`src/rtl/nf_digital_filter_edge.sv`:
```
// nf_digital_filter_edge
//
// Digital back-end for the analog noise-filter input cell. The block takes the
// asynchronous NFOUT level and does the following:
//   1. Synchronises it into the clk domain.
//   2. Passes it through a programmable persistence filter, clocked by a
//      prescaled sample tick. A new level is accepted only after it has been
//      seen on Neff consecutive ticks.
//   3. Produces the clean level, a one-cycle edge pulse and a sticky
//      interrupt flag.
//
// Ports
//   clk        in   1      system clock, all flops rising-edge
//   rst        in   1      synchronous active-high reset
//   en         in   1      block enable (level)
//   nfout_in   in   1      asynchronous level from the analog filter cell
//   prescale   in   PRE_W  sample tick every prescale+1 cycles (0 = every cycle)
//   filt_n     in   CNT_W  consecutive mismatching ticks to accept a change
//                          (0 behaves as 1)
//   edge_sel   in   2      00 none, 01 rising, 10 falling, 11 both
//   clr        in   1      single-cycle clear of irq_flag
//   lvl        out  1      filtered, synchronised level
//   edge_p     out  1      one-cycle pulse, the cycle after lvl changes
//   irq_flag   out  1      sticky edge flag; a set beats a clear in the same cycle
//   state_dbg  out  2      FSM state (0 dis, 1 stable, 2 pend)
//   cnt_dbg    out  CNT_W  filter mismatch count
//
// All outputs come straight from flops. There is no combinational path from
// any input to any output.

module nf_digital_filter_edge #(
    parameter int SYNC_STAGES = 2,
    parameter int PRE_W       = 8,
    parameter int CNT_W       = 4
) (
    input  logic             clk,
    input  logic             rst,
    input  logic             en,
    input  logic             nfout_in,
    input  logic [PRE_W-1:0] prescale,
    input  logic [CNT_W-1:0] filt_n,
    input  logic [1:0]       edge_sel,
    input  logic             clr,
    output logic             lvl,
    output logic             edge_p,
    output logic             irq_flag,
    output logic [1:0]       state_dbg,
    output logic [CNT_W-1:0] cnt_dbg
);

    typedef enum logic [1:0] {
        st_dis    = 2'd0,
        st_stable = 2'd1,
        st_pend   = 2'd2
    } state_t;

    state_t             state;
    logic [CNT_W-1:0]   cnt;
    logic [SYNC_STAGES-1:0] sync_q;
    logic               s_in;
    logic [PRE_W-1:0]   pre_cnt;
    logic               tick;
    logic [CNT_W-1:0]   neff;
    logic [CNT_W:0]     cnt_inc;
    logic               accept;
    logic               mismatch;
    logic               rise_q;
    logic               fall_q;

    // ------------------------------------------------------------------
    // Synchroniser. nfout_in feeds only the first flop.
    // ------------------------------------------------------------------
    always_ff @(posedge clk) begin
        if (rst) begin
            sync_q <= '0;
        end else begin
            sync_q <= {sync_q[SYNC_STAGES-2:0], nfout_in};
        end
    end

    assign s_in = sync_q[SYNC_STAGES-1];

    // ------------------------------------------------------------------
    // Prescaler. The compare uses the live prescale value. If a new, smaller
    // value leaves the count already past the limit, the next cycle produces
    // a tick and wraps, so the count never runs away to 2**PRE_W.
    // ------------------------------------------------------------------
    assign tick = en && (pre_cnt >= prescale);

    always_ff @(posedge clk) begin
        if (rst) begin
            pre_cnt <= '0;
        end else if (!en) begin
            pre_cnt <= '0;
        end else if (tick) begin
            pre_cnt <= '0;
        end else begin
            pre_cnt <= pre_cnt + PRE_W'(1);
        end
    end

    // ------------------------------------------------------------------
    // Filter arithmetic. The count is widened by one bit so that cnt+1 cannot
    // wrap. Using >= rather than == means a count stranded above a newly
    // lowered filt_n still accepts on the next mismatching tick.
    // ------------------------------------------------------------------
    assign neff     = (filt_n == '0) ? CNT_W'(1) : filt_n;
    assign cnt_inc  = {1'b0, cnt} + {{CNT_W{1'b0}}, 1'b1};
    assign accept   = (cnt_inc >= {1'b0, neff});
    assign mismatch = (s_in != lvl);

    // ------------------------------------------------------------------
    // FSM, level, edge and interrupt registers.
    //
    // rise_q and fall_q mark the cycle in which lvl took a new value. edge_p
    // is registered from them, so the pulse appears one cycle after lvl
    // changes. The dis->stable reload writes lvl directly and never sets
    // these marks, so enabling the block cannot generate an edge.
    // ------------------------------------------------------------------
    always_ff @(posedge clk) begin
        if (rst) begin
            state    <= st_dis;
            cnt      <= '0;
            lvl      <= 1'b0;
            rise_q   <= 1'b0;
            fall_q   <= 1'b0;
            edge_p   <= 1'b0;
            irq_flag <= 1'b0;
        end else begin
            rise_q <= 1'b0;
            fall_q <= 1'b0;
            edge_p <= (rise_q & edge_sel[0]) | (fall_q & edge_sel[1]);

            // A set beats a clear when both occur in the same cycle.
            if (edge_p) begin
                irq_flag <= 1'b1;
            end else if (clr) begin
                irq_flag <= 1'b0;
            end

            if (!en) begin
                // Leaving enable discards any pending change; lvl is held.
                state <= st_dis;
                cnt   <= '0;
            end else begin
                case (state)
                    st_dis: begin
                        lvl   <= s_in;
                        cnt   <= '0;
                        state <= st_stable;
                    end

                    st_stable: begin
                        if (tick && mismatch) begin
                            if (accept) begin
                                lvl    <= ~lvl;
                                rise_q <= ~lvl;
                                fall_q <= lvl;
                                cnt    <= '0;
                            end else begin
                                cnt   <= CNT_W'(1);
                                state <= st_pend;
                            end
                        end
                    end

                    st_pend: begin
                        if (tick) begin
                            if (mismatch) begin
                                if (accept) begin
                                    lvl    <= ~lvl;
                                    rise_q <= ~lvl;
                                    fall_q <= lvl;
                                    cnt    <= '0;
                                    state  <= st_stable;
                                end else begin
                                    cnt <= cnt_inc[CNT_W-1:0];
                                end
                            end else begin
                                // Input went back to the accepted level:
                                // this was a glitch, so drop the count.
                                cnt   <= '0;
                                state <= st_stable;
                            end
                        end
                    end

                    default: begin
                        state <= st_dis;
                        cnt   <= '0;
                    end
                endcase
            end
        end
    end

    assign state_dbg = state;
    assign cnt_dbg   = cnt;

endmodule

```
`config.mk`:
```
export PLATFORM = ihp-sg13g2
export DESIGN_NAME = nf_digital_filter_edge
export DESIGN_NICKNAME = d
export VERILOG_FILES = /design/src/rtl/nf_digital_filter_edge.sv
export SDC_FILE = /design/constraint.sdc
export NUM_CORES = 1
export LEC_CHECK = 0
export ABC_AREA = 1
export BUFFER_PORTS_ARGS = -buffer_cell sg13g2_buf_2
export CAP_MARGIN = 20
export CORE_MARGIN = 18
export CORE_UTILIZATION = 43
export CTS_CLUSTER_SIZE = 5
export DETAILED_ROUTE_END_ITERATION = 8
export PLACE_DENSITY = 0.71
export SYNTH_ARGS = -nofsm -noshare
export SYNTH_HDL_FRONTEND = slang
export SYNTH_SLANG_ARGS = --single-unit
export TNS_END_PERCENT = 20
```
`constraint.sdc`:
```
create_clock -name clk -period 2.26 [get_ports clk]
set_input_delay 0.113 -clock clk [delete_from_list [all_inputs] [get_ports clk]]
set_output_delay 0.113 -clock clk [all_outputs]
set_load 0.005 [all_outputs]
```
==> results.cfg, run 1 <==
[status]
outcome = complete, no violations

[setup_path]
crit_slowest_cell = dfrbpq_1
crit_top_cell = nand2_1
critPathLaunch = pre_cnt[2]
critPathBufInv = 1
path_cells = xor2_1 -> nor2b_1 -> nand2_1 -> nand2_1 -> nand2_1 -> nand2_1 -> nand2_2 -> nand2_2 -> nand3_1 -> nand2_2 -> buf_1 -> nand2_2 -> nand2_1 -> nor2b_2
crit_type = reg2reg
startpoint_type = flip-flop
regToRegStartpoint = pre_cnt[2]
critPathMaxStageDelay_ns = 0.21
crit_arrival_ns = 1.39
cp-end-kind = flip-flop
cp_max_fo = 8
cp_data_required_time_ns = 2.33
critPathTopFamily = simple AND/OR/NAND/NOR gates

[cts]
root_buffer = buf_4
ctsResizeCount = 0
cts_buffers = 5
clock_latency_ns = 0.19
holdBufCountCts = 0
clkTransAtPathRegs_ns = 0.04
cts_setup_buffers = 0
h-tree-depth = 2
cts_tree = done
clock_path_buffers = 2
cts_sinks = 21

[floorplanning]
die_w_um = 109
die-area_sq_um = 11800
taps = 0
io_pins = 28
fp-row-count = 19
die_h_um = 109
coreArea_sq_um = 5210
initial_core_util_pct = 43.8

[timing]
fanout_violations = 0
fmax_mhz = 759
post-route-period-util_pct = 58.3
finalSetupViolations = 0
hold_violations = 0
rsz0062_at_grt = false
period_minus_slack_ns = 1.32
slew_viol_final = 0
finalHoldWorstSlack_ns = 0.0781
slew_headroom_pct = 88.0
finClkSkew_ns = 0.00322
tightest_slew_ns = 0.302
setup_tns_ns = 0

[synthesis]
synth-simple-area-share_pct = 35.2
ys_seq_elements = 21
synth_xor_area_share_pct = 3.18
syn_area_sq_um = 2280
synth_seq_area_share_pct = 45.1
synthMuxAreaShare_pct = 0
synth_compound_area_share_pct = 8.43
syn_inst = 170
synth_cell_types = 24
syn_area_per_cell_sq_um = 13.4
synthFlopType = dfrbpq_1
synth-warning-count = 1
synth_comb_area_leader = simple AND/OR/NAND/NOR gates

[drt]
wl_um = 3600
remaining_drc_errors = 0
route.vias.total = 1045
drtAntennaViolNets = 0
wl_per_cell_um = 16.0
avgViaCountPerCell = 4.64
first_iter_violations = 37
dr.pass1.iters = 4

[final_layout]
layout-drive-gt1-share_pct = 23.6
fin_nets = 243
diodes = 0
area_growth_pct = 21.0
nFillCells = 314

[flow_run]
maxCapViolCount = 0

[worst_hold_path]
min_path_type = in2reg
hp-start = nfout_in

[grt]
grt_usage_pct = 4.49
antenna_found_initial = 0
overflow = 0
grt_max_degree = 9
grt_pass1_vias = 1084
grt_pass1_wl_um = 5850

[placed_design]
dp_hpwl_um = 2900
gp_congestion = 0.473
numPortBuffers = 27

[power_and_ir_drop]
switching_share_pct = 18.2
p_int_mw = 0.648
power.leakage_nw = 162
p_clk_share_pct = 21.1
p_comb_share_pct = 12.4
powerDensity_nw_per_um2 = 287
ir_drop_uv = 1430
seqPwrFrac_pct = 66.5
p_sw_mw = 0.144
-- cells in the final DEF (no fill, tap or decap), types with 4 or more instances in the layout --
cell type,Yosys,final
inv_1,26,29
nor2_1,27,27
buf_2,0,27
dfrbpq_1,21,21
tiehi,1,21
nand2_1,20,20
nand2_2,10,10
a21oi_1,8,8
o21ai_1,8,8
nor3_1,8,8
nand3_1,7,7
nor2b_1,6,6
nand2b_1,6,6
buf_4,0,5
xnor2_1,4,4
-- layout make-up --
class	count	area [sq um]	area share, %
Inverter	29	171	6.18
Multi-Input combinational cell	118	1070	38.7
Clock buffer	5	72.6	2.63
Timing Repair Buffer	28	252	9.14
Tie cell	21	152	5.52
Sequential cell	21	1030	37.3
Clock inverter	3	16.3	0.592
-- through the flow --
| stage | cells | worst slack, ns | area (sq um) | util [%] | power (mW) |
|---|---|---|---|---|---|
| final | 225 | 0.942 | 2760 | 53.0 | 0.792 |
| after global routing | 225 | 0.811 | 2760 | 53.0 | 0.830 |
| after CTS | 225 | 0.939 | 2760 | 53.0 | 0.802 |
| after detailed placement | 217 | 0.963 | 2670 | 51.3 | 0.631 |
| after global placement | 217 | 0.996 | 2670 | 51.3 | 0.630 |
| after floorplan | 190 | 1.14 | 2430 | - | 0.598 |
-- synth_stat cells, types with 2 or more instances --
cell / count / area share, %
nor2_1: 27 / 8.6
inv_1: 26 / 6.2
dfrbpq_1: 21 / 45
nand2_1: 20 / 6.4
nand2_2: 10 / 4.8
a21oi_1: 8 / 3.2
nor3_1: 8 / 3.2
o21ai_1: 8 / 3.2
nand3_1: 7 / 2.8
nand2b_1: 6 / 2.4
nor2b_1: 6 / 2.4
xnor2_1: 4 / 2.5
a22oi_1: 3 / 1.4
nor2_2: 3 / 1.4
inv_4: 2 / 0.95
nor2b_2: 2 / 1.1
nor4_1: 2 / 0.95
-- path summary, 6_finish.rpt --
kind	slack [ns]	end	depth (start not counted)
setup / recovery	0.94	state_dbg[0]	14
hold reg to reg	0.27	sync_q[1]	1
setup reg to reg	0.94	state_dbg[0]	14
hold / removal	0.08	sync_q[0]	2
-- sequential cells by signal (all words and copies together) (netlist names), 2 cells and up --
signal	count
cnt_dbg	4
pre_cnt	8
state_dbg	2
sync_q	2
-- per-layer routing --
layer | up-vias | track usage [%] | wire, um | part of all wire, %
Metal1 | 636 | - | - | -
Metal4 | 0 | 0 | 48 | 1.3
Metal5 | - | 0 | 0 | 0
Metal2 | 401 | 11.9 | 2060 | 57
Metal3 | 8 | 6.74 | 1490 | 41
-- kinds of logic (layout without fill, tap and decap cells) --
family                 after synthesis  count (layout)
AND/OR/NAND/NOR                     93              93
other                                1              21
buffers and inverters               30              65
flip-flops                          21              21
XOR/XNOR                             5               5
AO/OA/AOI/OAI                       20              20
-- power by group through the flow --
| stage | logic, mW | clock network (mW) | registers [mW] |
|---|---|---|---|
| 2_1_floorplan | 0.0668 | 0 | 0.532 |
| 4_1_cts | 0.0985 | 0.176 | 0.527 |
| 6_report | 0.0983 | 0.167 | 0.527 |
| 3_3_place_gp | 0.0970 | 0 | 0.533 |
| 5_1_grt | 0.110 | 0.192 | 0.528 |
| 3_5_place_dp | 0.0976 | 0 | 0.533 |
No activity file was read; power rests on OpenSTA's default activity.
==> run 2, diff against run 1 <==
clock period = 1.3 ns   (was 2.26 ns; I/O delays follow)
==> run 2 against run 1 <==
- sequential share of layout area decreased by 0.65 points
- setup slack got worse by 0.85 ns
- non-clock buffer count increased by 4
- fmax increased by 9.2%
- register-to-register slack got worse by 0.85 ns
- largest cell class unchanged
==> results.cfg, run 2 (synthesis results as in run 1) <==
[setup_path]
crit_arrival_ns = 1.27
cp_data_required_time_ns = 1.37
critPathMaxStageDelay_ns = 0.23
cp_max_fo = 6
crit_top_cell = nand2_2
startpoint_type = flip-flop
cp-end-kind = flip-flop
crit_type = reg2reg
critPathBufInv = 0
critPathTopFamily = simple AND/OR/NAND/NOR gates
crit_slowest_cell = dfrbpq_2
path_cells = nand2_2 -> xnor2_1 -> o21ai_1 -> nand3_1 -> nand2_2 -> nor2_2 -> a21oi_2 -> nand2_2 -> nand2_1 -> nor2b_2

[floorplanning]
taps = 0
die_w_um = 109
coreArea_sq_um = 5210
die_h_um = 109
initial_core_util_pct = 43.8
fp-row-count = 19
die-area_sq_um = 11800
io_pins = 28

[power_and_ir_drop]
seqPwrFrac_pct = 65.7
power.leakage_nw = 159
switching_share_pct = 18.3
p_sw_mw = 0.256
power.total_mw = 1.40
p_clk_share_pct = 20.7
ir_drop_uv = 7940
p_int_mw = 1.14
p_comb_share_pct = 13.5
powerDensity_nw_per_um2 = 495

[final_layout]
largest_reg_flops = 8
most-common-layout-cells = 29 x inv_1, 28 x buf_2, 26 x nor2_1, 21 x tiehi, 20 x nand2_1
design_area_sq_um = 2820
area_growth_pct = 23.8
diodes = 0
top_register = pre_cnt
layout-drive-gt1-share_pct = 26.2
fin_nets = 247
layout_commonest_cell = inv_1
stdcell_count = 229

[timing]
finClkSkew_ns = 0.00452
fanout_violations = 0
tightest_slew_ns = 0.169
hold_violations = 0
fmax_mhz = 829
post-route-period-util_pct = 92.8
slew_viol_final = 0
setup_tns_ns = 0
finalHoldWorstSlack_ns = 0.0311
rsz0062_at_grt = true
slew_headroom_pct = 93.3
finalSetupViolations = 0
period_minus_slack_ns = 1.21

[cts]
cts_tree = done
cts_sinks = 21
root_buffer = buf_4
clock_latency_ns = 0.19
clkTransAtPathRegs_ns = 0.04
cts_buffers = 5
clock_path_buffers = 2
h-tree-depth = 2

[status]
outcome = complete, no violations

[placed_design]
gp_congestion = 0.473
dp_hpwl_um = 2990
dp.cells = 219
numPortBuffers = 27
dpl_cell_area_sq_um = 2690

[drt]
wl_um = 3710
drtAntennaViolNets = 0
first_iter_violations = 31
avgViaCountPerCell = 4.72
wl_per_cell_um = 16.2
dr.pass1.iters = 4
remaining_drc_errors = 0
route.vias.total = 1080

[grt]
grt_max_degree = 9
grt_pass1_vias = 1128
overflow = 0
grt_usage_pct = 4.61
antenna_found_initial = 0
grt_pass1_wl_um = 6140

[worst_hold_path]
min_path_type = in2reg

[flow_run]
maxCapViolCount = 0
[run 2: cell type report]
| type | instances | area, sq um |
|---|---|---|
| fillers | 315 | 2380 |
| inverters | 29 | 171 |
| multi-input cells | 118 | 1080 |
| clock inverters | 3 | 16.3 |
| repair buffers | 32 | 299 |
| flip-flops and latches | 21 | 1030 |
| clock buffers | 5 | 72.6 |
| tie cells | 21 | 152 |
[run 2: layer usage]
layer | wire (um) | global-route usage (%) | vias up
Metal5 | 0 | 0 | -
Metal4 | 7 | 0 | 0
Metal3 | 1470 | 6.92 | 2
Metal2 | 2230 | 12.2 | 437
Metal1 | - | - | 641
[run 2: path summary, 6_finish.rpt]
path / slack (ns) / cells after the start / from / end
setup reg to reg: 0.09 / 10 / cnt_dbg[0] / state_dbg[0]
hold reg to reg: 0.27 / 1 / sync_q[0] / sync_q[1]
hold / removal: 0.03 / 2 / nfout_in / sync_q[0]
setup / recovery: 0.09 / 10 / cnt_dbg[0] / state_dbg[0]
[run 2: power groups by stage]
stage / registers, mW / clock network (mW) / logic [mW]
3_5_place_dp: 0.927 / 0 / 0.174
5_1_grt: 0.920 / 0.324 / 0.214
3_3_place_gp: 0.928 / 0 / 0.173
2_1_floorplan: 0.924 / 0 / 0.116
6_report: 0.918 / 0.290 / 0.189
4_1_cts: 0.917 / 0.298 / 0.175
[run 2: repair_timing]
item / CTS / global route
resized for setup: 0 / 5
setup endpoints to repair: 0 / 7
hold buffers: 0 / 0
setup buffers: 0 / 2
[run 2: worst reg2reg max path: stages, from the launching register on]
cell and delay, ns:
dfrbpq_2 0.23, nand2_2 0.07, xnor2_1 0.13, o21ai_1 0.10, nand3_1 0.10, nand2_2 0.10
nor2_2 0.07, a21oi_2 0.09, nand2_2 0.08, nand2_1 0.04, nor2b_2 0.09
[run 2: through the flow]
step,worst slack [ns],util (%)
3_3_place_gp,0.0533,51.6
5_1_grt,-0.00514,54.2
3_5_place_dp,0.0564,51.6
2_1_floorplan,0.177,-
6_report,0.0933,54.2
4_1_cts,0.0270,53.3
==> run 3, diff against run 2 <==
BUFFER_PORTS_ARGS = -buffer_cell sg13g2_buf_1   (was -buffer_cell sg13g2_buf_2)
==> run 3 against run 2 <==
- die area unchanged
- routed wire length is 1.9% lower
- clock-buffer cell count is the same
- sequential cell count is the same
- non-clock buffer count is 1 lower
- sequential share of layout area up 0.83 points
==> results.cfg, run 3 (synthesis results as in run 1) <==
[timing]
fmax_mhz = 830
setup_ws_ns = 0.0957
slew_headroom_pct = 93.3
setup_tns_ns = 0
period_minus_slack_ns = 1.20
slew_viol_final = 0
tightest_slew_ns = 0.167
hold_violations = 0
finalHoldWorstSlack_ns = 0.0256
rsz0062_at_grt = false
finClkSkew_ns = 0.00386
fanout_violations = 0
finalSetupViolations = 0
post-route-period-util_pct = 92.6

[final_layout]
top_register = pre_cnt
stdcell_count = 228
nFillCells = 335
largest_reg_flops = 8
multiInputGateArea_sq_um = 1070
fin_nets = 246
area_growth_pct = 20.8
diodes = 0
most-common-layout-cells = 30 x buf_1, 29 x inv_1, 26 x nor2_1, 21 x tiehi, 20 x nand2_1
register_area_sq_um = 1030
layout_commonest_cell = buf_1
layout-drive-gt1-share_pct = 13.2

[power_and_ir_drop]
power.total_mw = 1.38
powerDensity_nw_per_um2 = 501
ir_drop_uv = 4140
power.leakage_nw = 157

[floorplanning]
die_w_um = 109
die-area_sq_um = 11800
taps = 0
fp-row-count = 19
initial_core_util_pct = 43.8
coreArea_sq_um = 5210
io_pins = 28
die_h_um = 109

[status]
outcome = complete, no violations

[setup_path]
cp-end-kind = flip-flop
cp_max_fo = 6
startpoint_type = flip-flop
critPathBufInv = 0
crit_top_cell = nand2_2
critPathTopFamily = simple AND/OR/NAND/NOR gates
crit_arrival_ns = 1.27
crit_type = reg2reg
path_cells = nand2_2 -> xnor2_1 -> o21ai_1 -> nand3_1 -> nand2_2 -> nor2_2 -> a21oi_2 -> nand2_2 -> nand2_1 -> nor2b_2
crit_slowest_cell = dfrbpq_2
cp_data_required_time_ns = 1.37
critPathMaxStageDelay_ns = 0.23
ff2ff_setup_slack_ns = 0.1

[grt]
grt_pass1_wl_um = 5800
grt_max_degree = 9
antenna_found_initial = 0
grt_pass1_vias = 1095
overflow = 0
grt_usage_pct = 4.43

[placed_design]
gp_congestion = 0.472
numPortBuffers = 27
dp_hpwl_um = 3010
place_ws_ns = 0.0683
dp.cells = 219

[cts]
cts_tree = done
clock_path_buffers = 2
cts_sinks = 21
clkTransAtPathRegs_ns = 0.04
h-tree-depth = 2
root_buffer = buf_4
cts_buffers = 5
clock_latency_ns = 0.19
holdBufCountCts = 0

[drt]
dr.pass1.iters = 4
avgViaCountPerCell = 4.63
wl_um = 3630
first_iter_violations = 29
drtAntennaViolNets = 0
wl_per_cell_um = 15.9
route.vias.total = 1056
remaining_drc_errors = 0

[flow_run]
maxCapViolCount = 0

[worst_hold_path]
min_path_type = in2reg
run 3: cell types whose count changed in the layout (fill, tap and decap cells not counted):
cell      change
dfrbpq_1      +1
buf_1        +27
buf_2        -28
dfrbpq_2      -1
nor3_1        +1
nor3_2        -1
run 3: metal layers:
metal | wire length, um | track usage (%) | vias to the layer above
Metal4 | 26 | 0 | 0
Metal1 | - | - | 638
Metal5 | 0 | 0 | -
Metal2 | 2100 | 11.6 | 416
Metal3 | 1500 | 6.77 | 2
run 3: layout make-up:
type | count | share of cell area, %
Sequential cell | 21 | 37.5
Clock inverter | 3 | 0.592
Tie cell | 21 | 5.53
Inverter | 29 | 6.19
Timing Repair Buffer | 31 | 8.76
Multi-Input combinational cell | 118 | 38.8
Clock buffer | 5 | 2.63
run 3: worst paths after layout:
kind	startpoint	end	depth (start not counted)
setup / recovery	cnt_dbg[0]	state_dbg[0]	10
hold reg to reg	sync_q[0]	sync_q[1]	1
setup reg to reg	cnt_dbg[0]	state_dbg[0]	10
hold / removal	nfout_in	sync_q[0]	2
run 3: power breakdown:
part / internal, mW / switching [mW]
Sequential: 0.901 / 0.0169
Combinational: 0.0786 / 0.0964
Clock: 0.148 / 0.139
Total: 1.13 / 0.252
run 3: what timing repair did:
item | CTS | global route
setup buffers | 0 | 1
endpoints found under the setup margin | 0 | 5
gates resized for setup | 0 | 3
run 3: per-stage QoR:
| stage | area (sq um) | utilization (%) |
|---|---|---|
| 2_1_floorplan | 2430 | - |
| 3_3_place_gp | 2640 | 50.6 |
| 3_5_place_dp | 2640 | 50.6 |
| 4_1_cts | 2730 | 52.4 |
| 5_1_grt | 2760 | 52.9 |
| 6_report | 2760 | 52.9 |
